## src/rtl/trace_round_controller.sv

```systemverilog
`default_nettype none
// ============================================================================
// Module   : trace_round_controller
// Purpose  : Runs one game on the 4x4 trace grid. Each round shows a
//            pseudo-random target pattern and a snitch box, clears both
//            players' traces, times the trace window and then scores each
//            player's traced boxes against the target. In two-player mode it
//            also arbitrates broom-powerup clear requests between the grids.
// Revision : 1.0  initial release
// ----------------------------------------------------------------------------
// Ports
//   clk              system clock
//   reset_n          synchronous, active-low reset
//   start            level; starts a game from IDLE or GAME_OVER
//   two_player_mode  enables player 2 scoring and clear arbitration
//   p1/p2_traced     already_traced vectors read back from the grids
//   p1/p2_clear_req  reset_other_player_trace requests from the grids
//   displayed_trace  target pattern, bit i = box i
//   snitch_location  one-hot snitch box
//   show_en          high while the target is shown
//   reset_trace      one-cycle pulse clearing both grids
//   p1/p2_clear      one-cycle pulses to the grids' clear_my_trace
//   p1/p2_score      cumulative saturating scores
//   round            current round, 1-based (0 in IDLE)
//   state            IDLE=0 SHOW=1 TRACE=2 SCORE=3 GAME_OVER=4
//   game_over        high in GAME_OVER
// ============================================================================
module trace_round_controller #(
   parameter int unsigned SHOW_CYCLES  = 50000000,
   parameter int unsigned TRACE_CYCLES = 250000000,
   parameter int unsigned ROUNDS       = 8,
   parameter int unsigned COOLDOWN     = 100000000,
   parameter logic [15:0] LFSR_SEED    = 16'hACE1
) (
   input  logic        clk,
   input  logic        reset_n,
   input  logic        start,
   input  logic        two_player_mode,
   input  logic [15:0] p1_traced,
   input  logic [15:0] p2_traced,
   input  logic        p1_clear_req,
   input  logic        p2_clear_req,
   output logic [15:0] displayed_trace,
   output logic [15:0] snitch_location,
   output logic        show_en,
   output logic        reset_trace,
   output logic        p1_clear,
   output logic        p2_clear,
   output logic [7:0]  p1_score,
   output logic [7:0]  p2_score,
   output logic [3:0]  round,
   output logic [2:0]  state,
   output logic        game_over
);

   // One timer serves both the show and trace windows.
   localparam int unsigned c_TMAX = (SHOW_CYCLES > TRACE_CYCLES) ? SHOW_CYCLES : TRACE_CYCLES;
   localparam int          c_TW   = (c_TMAX < 2) ? 1 : $clog2(c_TMAX);
   localparam int          c_CW   = (COOLDOWN < 1) ? 1 : $clog2(COOLDOWN + 1);

   localparam logic [c_TW-1:0] c_SHOW_LAST  = c_TW'(SHOW_CYCLES - 1);
   localparam logic [c_TW-1:0] c_TRACE_LAST = c_TW'(TRACE_CYCLES - 1);
   localparam logic [3:0]      c_ROUNDS     = 4'(ROUNDS);
   localparam logic [c_CW-1:0] c_COOLDOWN   = c_CW'(COOLDOWN);

   typedef enum logic [2:0] {
      S_IDLE      = 3'd0,
      S_SHOW      = 3'd1,
      S_TRACE     = 3'd2,
      S_SCORE     = 3'd3,
      S_GAME_OVER = 3'd4
   } state_t;

   state_t          state_q,   state_d;
   logic [c_TW-1:0] timer_q,   timer_d;
   logic [3:0]      round_q,   round_d;
   logic [15:0]     lfsr_q,    lfsr_d;
   logic [15:0]     disp_q,    disp_d;
   logic [15:0]     snitch_q,  snitch_d;
   logic [7:0]      p1s_q,     p1s_d;
   logic [7:0]      p2s_q,     p2s_d;
   logic            rtrace_q,  rtrace_d;
   logic            p1clr_q,   p1clr_d;
   logic            p2clr_q,   p2clr_d;
   logic            p1req_q,   p1req_d;
   logic            p2req_q,   p2req_d;
   logic [c_CW-1:0] p1cd_q,    p1cd_d;
   logic [c_CW-1:0] p2cd_q,    p2cd_d;

   logic w_load;
   logic w_arb_en;
   logic w_p1_grant;
   logic w_p2_grant;

   // Points for one round: surplus of hits over misses (floored at 0),
   // plus a flat bonus when any traced box is the snitch box.
   function automatic logic [4:0] round_points(input logic [15:0] traced,
                                               input logic [15:0] target,
                                               input logic [15:0] snitch);
      logic [4:0] hit;
      logic [4:0] miss;
      logic [4:0] pts;
      hit  = 5'd0;
      miss = 5'd0;
      for (int i = 0; i < 16; i++) begin
         if (traced[i] && target[i])  hit  = hit + 5'd1;
         if (traced[i] && !target[i]) miss = miss + 5'd1;
      end
      pts = (hit > miss) ? (hit - miss) : 5'd0;
      if ((traced & snitch) != 16'h0000) pts = pts + 5'd4;
      return pts;
   endfunction

   function automatic logic [7:0] sat_add(input logic [7:0] score, input logic [4:0] pts);
      logic [8:0] sum;
      sum = {1'b0, score} + {4'b0000, pts};
      return sum[8] ? 8'hFF : sum[7:0];
   endfunction

   // A clear request counts only on its rising edge, only while tracing in
   // two-player mode, and only once the requester's cooldown has expired.
   assign w_arb_en   = (state_q == S_TRACE) && two_player_mode;
   assign w_p1_grant = w_arb_en && p1_clear_req && !p1req_q && (p1cd_q == '0);
   assign w_p2_grant = w_arb_en && p2_clear_req && !p2req_q && (p2cd_q == '0);

   always_comb begin
      state_d  = state_q;
      timer_d  = timer_q;
      round_d  = round_q;
      disp_d   = disp_q;
      snitch_d = snitch_q;
      p1s_d    = p1s_q;
      p2s_d    = p2s_q;
      rtrace_d = 1'b0;
      w_load   = 1'b0;
      // Fibonacci LFSR, taps 16,14,13,11, free-running in every state.
      lfsr_d   = {lfsr_q[14:0], lfsr_q[15] ^ lfsr_q[13] ^ lfsr_q[12] ^ lfsr_q[10]};

      case (state_q)
         S_IDLE, S_GAME_OVER: begin
            if (start) begin
               state_d = S_SHOW;
               round_d = 4'd1;
               p1s_d   = 8'd0;
               p2s_d   = 8'd0;
               w_load  = 1'b1;
            end
         end
         S_SHOW: begin
            if (timer_q == c_SHOW_LAST) begin
               state_d = S_TRACE;
               timer_d = '0;
            end else begin
               timer_d = timer_q + 1'b1;
            end
         end
         S_TRACE: begin
            if (timer_q == c_TRACE_LAST) begin
               state_d = S_SCORE;
               timer_d = '0;
            end else begin
               timer_d = timer_q + 1'b1;
            end
         end
         S_SCORE: begin
            p1s_d = sat_add(p1s_q, round_points(p1_traced, disp_q, snitch_q));
            if (two_player_mode)
               p2s_d = sat_add(p2s_q, round_points(p2_traced, disp_q, snitch_q));
            if (round_q == c_ROUNDS) begin
               state_d = S_GAME_OVER;
            end else begin
               round_d = round_q + 4'd1;
               state_d = S_SHOW;
               w_load  = 1'b1;
            end
         end
         default: state_d = S_IDLE;
      endcase

      // Entering SHOW latches a fresh target and snitch from the current LFSR
      // value and clears both grids.
      if (w_load) begin
         disp_d   = lfsr_q;
         snitch_d = 16'h0001 << lfsr_q[11:8];
         rtrace_d = 1'b1;
         timer_d  = '0;
      end

      // A grant from one player clears the other player's grid.
      p2clr_d = w_p1_grant && !rtrace_d;
      p1clr_d = w_p2_grant && !rtrace_d;
      p1req_d = p1_clear_req;
      p2req_d = p2_clear_req;

      if (w_p1_grant)         p1cd_d = c_COOLDOWN;
      else if (p1cd_q != '0)  p1cd_d = p1cd_q - 1'b1;
      else                    p1cd_d = p1cd_q;

      if (w_p2_grant)         p2cd_d = c_COOLDOWN;
      else if (p2cd_q != '0)  p2cd_d = p2cd_q - 1'b1;
      else                    p2cd_d = p2cd_q;
   end

   always_ff @(posedge clk) begin
      if (!reset_n) begin
         state_q  <= S_IDLE;
         timer_q  <= '0;
         round_q  <= 4'd0;
         lfsr_q   <= LFSR_SEED;
         disp_q   <= 16'h0000;
         snitch_q <= 16'h0000;
         p1s_q    <= 8'd0;
         p2s_q    <= 8'd0;
         rtrace_q <= 1'b0;
         p1clr_q  <= 1'b0;
         p2clr_q  <= 1'b0;
         p1req_q  <= 1'b0;
         p2req_q  <= 1'b0;
         p1cd_q   <= '0;
         p2cd_q   <= '0;
      end else begin
         state_q  <= state_d;
         timer_q  <= timer_d;
         round_q  <= round_d;
         lfsr_q   <= lfsr_d;
         disp_q   <= disp_d;
         snitch_q <= snitch_d;
         p1s_q    <= p1s_d;
         p2s_q    <= p2s_d;
         rtrace_q <= rtrace_d;
         p1clr_q  <= p1clr_d;
         p2clr_q  <= p2clr_d;
         p1req_q  <= p1req_d;
         p2req_q  <= p2req_d;
         p1cd_q   <= p1cd_d;
         p2cd_q   <= p2cd_d;
      end
   end

   assign displayed_trace = disp_q;
   assign snitch_location = snitch_q;
   assign show_en         = (state_q == S_SHOW);
   assign reset_trace     = rtrace_q;
   assign p1_clear        = p1clr_q;
   assign p2_clear        = p2clr_q;
   assign p1_score        = p1s_q;
   assign p2_score        = p2s_q;
   assign round           = round_q;
   assign state           = state_q;
   assign game_over       = (state_q == S_GAME_OVER);

endmodule
`default_nettype wire

```

## config.mk

```make
export PLATFORM = asap7
export DESIGN_NAME = trace_round_controller
export DESIGN_NICKNAME = d
export VERILOG_FILES = /design/src/rtl/trace_round_controller.sv
export SDC_FILE = /design/constraint.sdc
export NUM_CORES = 1
export LEC_CHECK = 0
export ABC_AREA = 1
export BUFFER_PORTS_ARGS = -buffer_cell BUFx4_ASAP7_75t_R
export CAP_MARGIN = 20
export CORE_UTILIZATION = 50
export CORNER = BC
export DETAILED_ROUTE_END_ITERATION = 8
export MAX_ROUTING_LAYER = M5
export PLACE_DENSITY = 0.7
export SLEW_MARGIN = 20
export SYNTH_ARGS = -nofsm -noshare
export SYNTH_HDL_FRONTEND = slang
export SYNTH_SLANG_ARGS = --single-unit
```

## constraint.sdc

```tcl
# times in ps, capacitances in fF
create_clock -name clk -period 2390 [get_ports clk]
set_input_delay 119.5 -clock clk [delete_from_list [all_inputs] [get_ports clk]]
set_output_delay 119.5 -clock clk [all_outputs]
set_load 5 [all_outputs]
```

==> flow_metrics.env, run 1 <==
export IMPL_hold_depth=1
export IMPL_synthFlopType="DFFHQNx1"
export IMPL_clock_fmax_mhz=921
export IMPL_r2r_end="p1_score[4]$_SDFFE_PN0P_"
export IMPL_async_reset_ff_share_pct=0
export IMPL_ys_warn_count=1
export IMPL_relSlewSlack_pct=60.8
export IMPL_cts_resized_gates=0
export IMPL_final_hold_viol_count=0
export IMPL_grt_total_usage_pct=12.4
export IMPL_io_pins=98
export IMPL_numCtsBuffers=17
export IMPL_route_detailed_drc=0
export IMPL_die_w_um=20.8
export IMPL_start_util_pct=50.5
export IMPL_p_leak_nw=131
export IMPL_holdBufCountCts=0
export IMPL_r2r_slack_ps=1317
export IMPL_clkTransAtPathRegs_ps=13
export IMPL_dr_total_vias=12395
export IMPL_syn_cell_area_um2=176
export IMPL_wl_per_cell_um=1.90
export IMPL_syn_area_per_cell_um2=0.117
export IMPL_worstMarginPinSlew_ps=126
export IMPL_overflow=0
export IMPL_grt_pass1_vias=11746
export IMPL_clkSinkCount=158
export IMPL_rsz0062_at_grt="no"
export IMPL_slowest_delay_ps=117
export IMPL_areaGrowthSynthToFinish_pct=11.2
export IMPL_portBuffers=97
export IMPL_cts_buffer_depth=2
export IMPL_critPathSlowestCell="FAx1"
export IMPL_std_cell_rows=69
export IMPL_grt_max_degree=50
export IMPL_cp_end_kind="register"
export IMPL_synth_distinct_cells=46
export IMPL_worst_path_most_repeated_cell="INVx1"
export IMPL_drv_slew=0
export IMPL_cp_required_ps=2435
export IMPL_hp_class="register to register"
export IMPL_fp_dieH_um=20.8
export IMPL_final_common_cell="INVx1"
export IMPL_status="completed"
export IMPL_fin_crit_sh_pct=45.4
export IMPL_layout_nets=1673
export IMPL_powerDensity_mw_per_mm2=4060
export IMPL_r2r_start="displayed_trace[1]$_SDFFE_PN0P_"
export IMPL_syn_instance_count=1506
export IMPL_ys_seq_area_share_pct=26.2
export IMPL_cts_htree_levels=4
export IMPL_worstSetupPathType="input pin to register"
export IMPL_clockRootBuffer="BUFx4"
export IMPL_reg2reg_depth=39
export IMPL_crit_fanout=7
export IMPL_drive_gt1_share_pct=26.1
export IMPL_vdd_drop_max_v=0.00151
export IMPL_ys_ff_latch=158
export IMPL_finalPower_uw=795
export IMPL_arrival_ps=1131
export IMPL_critPathLaunchType="input pin"
export IMPL_routabilityCongestion=0.664
export IMPL_dieArea_um2=431
export IMPL_min_period_ps=1086
export IMPL_final_cell_mix="260 x INVx1, 158 x DFFHQNx1, 125 x NOR2x1"
export IMPL_grt_pass1_wl_um=5450
export IMPL_wirelength_um=3330
export IMPL_dp_hpwl_um=2720
export IMPL_viasPerCell=7.08
export IMPL_cts_setup_buffers=0
export IMPL_antenna_cells=0
export IMPL_finalSetupViolations=0
export IMPL_cts_tree="built"
export IMPL_clk_latency_ps=65
export IMPL_fin_tns_setup_ps=0
export IMPL_drtIter0Drc=217
export IMPL_skew_ps=5.50
export IMPL_maxCapViolCount=0
export IMPL_worstHoldStart="lfsr_q[14]$_SDFF_PN0_"
export IMPL_drt_pass1_iter_count=3
export IMPL_ant_nets=0
export IMPL_coreArea_um2=348
export IMPL_syn_nets=1580
export IMPL_hold_end="lfsr_q[15]$_SDFF_PN1_"
==> sequential cells by signal, indices dropped and copies added (netlist names) <==
name,flops
p1req_q,1
p1cd_q,27
displayed_trace,16
p2_score,8
lfsr_q,16
snitch_location,16
p1_clear,1
p2_clear,1
timer_q,28
p2req_q,1
reset_trace,1
round,4
p2cd_q,27
p1_score,8
state,3
==> through the flow <==
step	utilization (%)	hold WS (ps)	setup WS, ps	std cells	area (µm²)
floorplan	-	33.2	1335	1506	176
global placement	54.0	33.8	1270	1716	188
detailed placement	54.0	33.8	1254	1716	188
CTS	56.1	34.3	1311	1748	195
global route	56.2	34.7	1256	1750	196
finish	56.2	34.0	1304	1750	196
==> per-layer routing <==
layer / global-route usage, % / wire, µm / up-vias
M4: 1.77 / 224 / 90
M1: - / - / 5047
M5: 1.85 / 69 / 0
M6: - / 0 / 0
M2: 22.2 / 1330 / 6770
M7: - / 0 / -
M3: 20.2 / 1700 / 488
==> cells in the mapped netlist (14+ instances only) <==
cell type  count  area share, %
NAND2x1      100            5.0
XOR2x2        49            4.5
FAx1          36            4.2
OA21x2        42            2.4
AND2x2       107            5.3
INVx2         16           0.53
NAND2x2       20            1.7
DFFHQNx1     158             26
AND3x1       105            5.2
AO22x1        31            2.3
AND5x1        15           0.99
INVx1        260            6.5
BUFx2         21           0.87
OAI21x1      105            7.0
NOR2x1       125            6.2
AO21x1        55            2.7
NAND3x1       21            1.9
AOI21x1      120            8.0
AO32x1        18            1.2
AND4x1        14           0.81
==> power breakdown <==
part	internal [mW]	total, mW	switching, mW
sequential	0.131	0.150	0.0189
combinational	0.209	0.522	0.314
clock	0.0781	0.122	0.0439
==> worst max-delay path by stage <==
| stage | startpoint | endpoint | slack [ps] | cells after the start |
|---|---|---|---|---|
| after floorplan | p1_traced[1] | p1_score[5]$_SDFFE_PN0P_ | 1335 | 39 |
| after global placement | p1_traced[1] | p1_score[5]$_SDFFE_PN0P_ | 1270 | 40 |
| after detailed placement | p1_traced[1] | p1_score[5]$_SDFFE_PN0P_ | 1254 | 40 |
| after CTS | p1_traced[1] | p1_score[4]$_SDFFE_PN0P_ | 1311 | 39 |
| after global routing | p1_traced[1] | p1_score[4]$_SDFFE_PN0P_ | 1256 | 39 |
| final | p1_traced[1] | p1_score[4]$_SDFFE_PN0P_ | 1304 | 39 |
==> logic make-up (layout without fill, tap and decap cells) <==
| kind of cell | count (synthesis) | after routing | synth area share, % |
|---|---|---|---|
| flops | 158 | 158 | 26.2 |
| buf+inv | 306 | 412 | 8.40 |
| compound gates | 388 | 388 | 24.8 |
| fa+ha+maj | 44 | 44 | 4.77 |
| xor+xnor | 67 | 67 | 6.15 |
| simple gates | 543 | 543 | 29.7 |
==> worst max-delay path: cells and delay by family <==
family          cells  cell delay, ps
fa+ha+maj          10             486
buf+inv            13             212
simple gates        8             163
xor+xnor            2              53
compound gates      6              90
==> area by class of cell <==
type	count	area [µm²]
Inverter	280	12.7
Clock buffer	25	6.25
Multi-Input combinational cell	1042	115
Tap cell	138	4.02
Fill cell	1877	152
Timing Repair Buffer	100	10.4
Clock inverter	7	1.18
Sequential cell	158	46.1
Note: power is estimated with default switching activity, not from simulation.
==> inputs of run 2 (changes only) <==
--- a/config.mk
+++ b/config.mk
@@ -5,14 +5,14 @@
 export SDC_FILE = /design/constraint.sdc
 export NUM_CORES = 1
 export LEC_CHECK = 0
-export ABC_AREA = 1
+export ABC_AREA = 0
 export BUFFER_PORTS_ARGS = -buffer_cell BUFx4_ASAP7_75t_R
 export CAP_MARGIN = 20
 export CORE_UTILIZATION = 50
 export CORNER = BC
 export DETAILED_ROUTE_END_ITERATION = 8
 export MAX_ROUTING_LAYER = M5
-export PLACE_DENSITY = 0.7
+export PLACE_DENSITY = 0.73
 export SLEW_MARGIN = 20
 export SYNTH_ARGS = -nofsm -noshare
 export SYNTH_HDL_FRONTEND = slang
==> constraint.sdc (replaced) <==
# times in ps, capacitances in fF
create_clock -name clk -period 910 [get_ports clk]
set_input_delay 45.5 -clock clk [delete_from_list [all_inputs] [get_ports clk]]
set_output_delay 45.5 -clock clk [all_outputs]
set_load 5 [all_outputs]
==> flow_metrics.env, run 2 <==
export IMPL_status="completed"
export IMPL_post_synth_top_count_cell="INVx1"
export IMPL_syn_area_per_cell_um2=0.126
export IMPL_portBuffers=97
export IMPL_worstSetupPathType="register to register"
export IMPL_finalSetupViolations=0
export IMPL_overflow=0
export IMPL_drive_gt1_share_pct=42.3
export IMPL_areaGrowthSynthToFinish_pct=14.5
export IMPL_routabilityCongestion=0.669
export IMPL_synthTopCellsByArea="DFFHQNx1 28%, XNOR2x2 8.4%, AND2x2 6.8%"
export IMPL_route_detailed_drc=0
export IMPL_clkSinkCount=158
export IMPL_crit_fanout=6
export IMPL_placed_cell_area_um2=181
export IMPL_std_cell_rows=67
export IMPL_async_reset_ff_share_pct=0
export IMPL_setup_ws_ps=19.5
export IMPL_dr_total_vias=11995
export IMPL_wirelength_um=3360
export IMPL_fin_util_pct=57.9
export IMPL_coreArea_um2=329
export IMPL_cp_end_kind="register"
export IMPL_fin_crit_sh_pct=97.9
export IMPL_drv_slew=0
export IMPL_dp_worst_setup_slack_ps=-56.2
export IMPL_worstMarginPinSlew_ps=129
export IMPL_drt_pass1_iter_count=4
export IMPL_grt_max_degree=68
export IMPL_ant_nets=0
export IMPL_die_w_um=20.2
export IMPL_cts_buffer_depth=2
export IMPL_yosys_area_top_type="DFFHQNx1"
export IMPL_yosysTopAreaCellShare_pct=27.7
export IMPL_critPathSlowestCell="FAx1"
export IMPL_maxCapViolCount=0
export IMPL_clock_fmax_mhz=1120
export IMPL_numCtsBuffers=17
export IMPL_final_hold_viol_count=0
export IMPL_layout_nets=1544
export IMPL_largest_register="timer_q"
export IMPL_cts_htree_levels=4
export IMPL_final_cell_area_um2=190
export IMPL_ys_ff_latch=158
export IMPL_fp_dieH_um=20.2
export IMPL_clkTransAtPathRegs_ps=13
export IMPL_cp_required_ps=961
export IMPL_min_period_ps=891
export IMPL_slowest_delay_ps=45
export IMPL_synth_common_cells="160 x INVx1, 158 x DFFHQNx1, 129 x AND2x2"
export IMPL_synth_distinct_cells=44
export IMPL_reg_top3="timer_q x28, p1cd_q x27, p2cd_q x27"
export IMPL_final_common_cell="DFFHQNx1"
export IMPL_rsz0062_at_grt="yes"
export IMPL_drtIter0Drc=281
export IMPL_ys_seq_area_share_pct=27.7
export IMPL_largest_reg_flops=28
export IMPL_dieArea_um2=410
export IMPL_grt_pass1_wl_um=5310
export IMPL_io_pins=98
export IMPL_relSlewSlack_pct=59.8
export IMPL_antenna_cells=0
export IMPL_skew_ps=5.92
export IMPL_grt_pass1_vias=11063
export IMPL_syn_nets=1396
export IMPL_synthFlopType="DFFHQNx1"
export IMPL_clk_latency_ps=65
export IMPL_final_cell_mix="158 x DFFHQNx1, 154 x INVx1, 125 x AND2x2"
export IMPL_dp_hpwl_um=2650
export IMPL_clockRootBuffer="BUFx4"
export IMPL_wl_per_cell_um=2.08
export IMPL_syn_cell_area_um2=166
export IMPL_cts_tree="built"
export IMPL_hp_class="input pin to register"
export IMPL_arrival_ps=941
export IMPL_viasPerCell=7.42
export IMPL_critPathLaunchType="register"
export IMPL_start_util_pct=50.5
export IMPL_syn_instance_count=1322
export IMPL_ys_warn_count=1
export IMPL_grt_total_usage_pct=12.8
## run 2: worst paths after layout
kind / cells after the start / to / startpoint / slack (ps)
worst min-delay path: 2 / p1cd_q[0]$_SDFFE_PP0P_ / reset_n / 10
worst min register to register: 1 / lfsr_q[5]$_SDFF_PN1_ / lfsr_q[4]$_SDFF_PN0_ / 32
worst max-delay path: 40 / p2_score[5]$_SDFFE_PN0P_ / displayed_trace[1]$_SDFFE_PN0P_ / 19
worst max register to register: 40 / p2_score[5]$_SDFFE_PN0P_ / displayed_trace[1]$_SDFFE_PN0P_ / 19
## run 2: worst max-delay path, delay by kind of cell, from the launching register on
| family | cells | cell delay [ps] |
|---|---|---|
| buf+inv | 7 | 108 |
| compound gates | 7 | 100 |
| flops | 1 | 42 |
| xor+xnor | 7 | 190 |
| simple gates | 12 | 205 |
| fa+ha+maj | 7 | 227 |
## run 2: cell type report
cell class	instances	area, µm²
Inverter	161	7.19
Multi-Input combinational cell	964	111
Fill cell	1644	139
Clock buffer	25	5.37
Timing Repair Buffer	168	16.1
Tap cell	134	3.91
Clock inverter	7	0.904
Sequential cell	158	46.1
## run 2: what timing repair did
item / 4_1_cts / 5_1_grt
endpoints found under the setup margin: 14 / 15
endpoints found under the hold margin: 2 / 0
hold buffers: 2 / 0
gates resized for setup: 1 / 11
cloned: 0 / 0
pin swaps: 4 / 43
setup buffers: 7 / 26
## run 2: logic make-up after synthesis
family                     share of synthesized area [%]
adders and majority gates                           5.76
and+or+nand+nor                                     30.1
AOI/OAI and AO/OA                                   18.0
buffers and inverters                               6.06
xor gates and xnor gates                            12.4
DFF                                                 27.7
## run 2: through the flow
| stage | instances | setup TNS, ps | hold slack, ps |
|---|---|---|---|
| finish | 1617 | 0 | 10.1 |
| global route | 1617 | -24.4 | 7.54 |
| CTS | 1591 | 0 | 6.80 |
| detailed placement | 1550 | -450 | 35.4 |
| global placement | 1550 | -274 | 35.1 |
| floorplan | 1322 | -463 | 34.4 |
## run 2: metal layers
layer / vias up / GRT usage, % / routed length [µm]
M5: 0 / 2.22 / 84
M3: 568 / 20.7 / 1710
M4: 100 / 2.14 / 267
M1: 4745 / - / -
M2: 6582 / 22.7 / 1300
M6: 0 / - / 0
M7: - / - / 0
Power of run 2 is left out: the tool's default activity adds up to more than one toggle a clock period on the data nets, which glitch-free logic cannot reach.
==> inputs of run 3 (changes only) <==
--- a/config.mk
+++ b/config.mk
@@ -8,11 +8,13 @@
 export ABC_AREA = 0
 export BUFFER_PORTS_ARGS = -buffer_cell BUFx4_ASAP7_75t_R
 export CAP_MARGIN = 20
-export CORE_UTILIZATION = 50
+export CELL_PAD_IN_SITES_DETAIL_PLACEMENT = 0
+export CELL_PAD_IN_SITES_GLOBAL_PLACEMENT = 1
+export CORE_UTILIZATION = 44
 export CORNER = BC
 export DETAILED_ROUTE_END_ITERATION = 8
 export MAX_ROUTING_LAYER = M5
-export PLACE_DENSITY = 0.73
+export PLACE_DENSITY_LB_ADDON = 0.1
 export SLEW_MARGIN = 20
 export SYNTH_ARGS = -nofsm -noshare
 export SYNTH_HDL_FRONTEND = slang
==> flow_metrics.env, run 3 (same netlist as run 2, synthesis figures left out) <==
export IMPL_status="completed"
export IMPL_fin_hold_ws_ps=10.5
export IMPL_drt_pass1_iter_count=4
export IMPL_arrival_ps=938
export IMPL_drtIter0Drc=226
export IMPL_final_common_cell="DFFHQNx1"
export IMPL_cts_tree="built"
export IMPL_route_detailed_drc=0
export IMPL_layoutNonFillerInstCount=1636
export IMPL_cts_buffer_depth=2
export IMPL_relSlewSlack_pct=50.4
export IMPL_overflow=0
export IMPL_coreArea_um2=372
export IMPL_areaGrowthSynthToFinish_pct=14.8
export IMPL_fin_tns_setup_ps=0
export IMPL_grt_pass1_vias=10903
export IMPL_cp_end_kind="register"
export IMPL_clockRootBuffer="BUFx4"
export IMPL_clk_latency_ps=65
export IMPL_skew_ps=6.24
export IMPL_viasPerCell=7.34
export IMPL_critPathSlowestCell="FAx1"
export IMPL_grt_pass1_wl_um=5550
export IMPL_grt_total_usage_pct=12.2
export IMPL_drv_slew=0
export IMPL_wl_per_cell_um=2.19
export IMPL_clock_fmax_mhz=1130
export IMPL_hold_depth=3
export IMPL_grt_max_degree=86
export IMPL_worstSetupPathType="register to register"
export IMPL_io_pins=98
export IMPL_dp_cells=1570
export IMPL_cts_htree_levels=4
export IMPL_clkSinkCount=158
export IMPL_start_util_pct=44.8
export IMPL_r2r_slack_ps=26
export IMPL_finalSetupViolations=0
export IMPL_largest_register="timer_q"
export IMPL_portBuffers=97
export IMPL_cp_required_ps=963
export IMPL_seq_area_um2=46.1
export IMPL_clkTransAtPathRegs_ps=12
export IMPL_die_w_um=21.4
export IMPL_worst_path_most_repeated_cell="FAx1"
export IMPL_layout_nets=1555
export IMPL_dr_total_vias=12005
export IMPL_hp_class="input pin to register"
export IMPL_routabilityCongestion=0.654
export IMPL_largest_reg_flops=28
export IMPL_maxCapViolCount=0
export IMPL_drive_gt1_share_pct=42.7
export IMPL_reg2reg_depth=39
export IMPL_std_cell_rows=71
export IMPL_dp_hpwl_um=2810
export IMPL_reg_top3="timer_q x28, p1cd_q x27, p2cd_q x27"
export IMPL_crit_fanout=8
export IMPL_final_hold_viol_count=0
export IMPL_min_period_ps=884
export IMPL_multi_input_area_um2=111
export IMPL_antenna_cells=0
export IMPL_critPathLaunchType="register"
export IMPL_dieArea_um2=460
export IMPL_fin_crit_sh_pct=97.2
export IMPL_worstMarginPinSlew_ps=159
export IMPL_wirelength_um=3590
export IMPL_final_cell_mix="158 x DFFHQNx1, 152 x INVx1, 125 x AND2x2"
export IMPL_ant_nets=0
export IMPL_fill_cells=1995
export IMPL_fp_dieH_um=21.4
export IMPL_numCtsBuffers=17
export IMPL_slowest_delay_ps=43
run 3: cell types whose count changed in the layout (fill, tap and decap cells not counted), sizes merged:
cell	before	now
CKINVDC	1	0
BUF	193	205
run 3: worst paths after layout:
kind,start,end
worst max-delay path,displayed_trace[1]$_SDFFE_PN0P_,p1_score[5]$_SDFFE_PN0P_
worst min-delay path,p2_clear_req,p2req_q$_SDFF_PN0_
worst max register to register,displayed_trace[1]$_SDFFE_PN0P_,p1_score[5]$_SDFFE_PN0P_
worst min register to register,lfsr_q[14]$_SDFF_PN0_,lfsr_q[15]$_SDFF_PN1_
run 3: critical path: cells and delay by family (launching register included):
kind | cells | cell delay [ps]
compound gates | 7 | 141
fa+ha+maj | 8 | 242
xor+xnor | 7 | 168
buf+inv | 12 | 187
flops | 1 | 42
simple gates | 5 | 88
run 3: metrics by stage:
stage / instance area, µm² / utilization, % / setup WS, ps
after CTS: 189 / 50.8 / 1.30
after global placement: 182 / 49.0 / -47.1
after detailed placement: 182 / 49.0 / -57.5
after global routing: 191 / 51.4 / -1.68
final: 191 / 51.4 / 25.6
after floorplan: 167 / - / -60.8
run 3: metal layers:
layer,wire length (µm),global-route usage (%),vias up
M5,59,1.54,0
M7,0,-,-
M4,221,2.18,75
M3,1790,19.3,442
M1,-,-,4766
M6,0,-,0
M2,1520,22.4,6722
run 3: area by class of cell:
class	instances	share of cell area [%]
Tap cell	142	2.17
Multi-Input combinational cell	964	58.0
Clock buffer	26	2.72
Timing Repair Buffer	179	8.95
Inverter	161	3.78
Clock inverter	6	0.244
Sequential cell	158	24.1
run 3: timing repair:
action	CTS	global route
setup buffers	9	23
endpoints found under the setup margin	14	16
gates resized for setup	0	11
hold endpoints to repair	2	0
hold buffers	2	0
pin swaps	7	30
Power of run 3 is left out for the same reason.
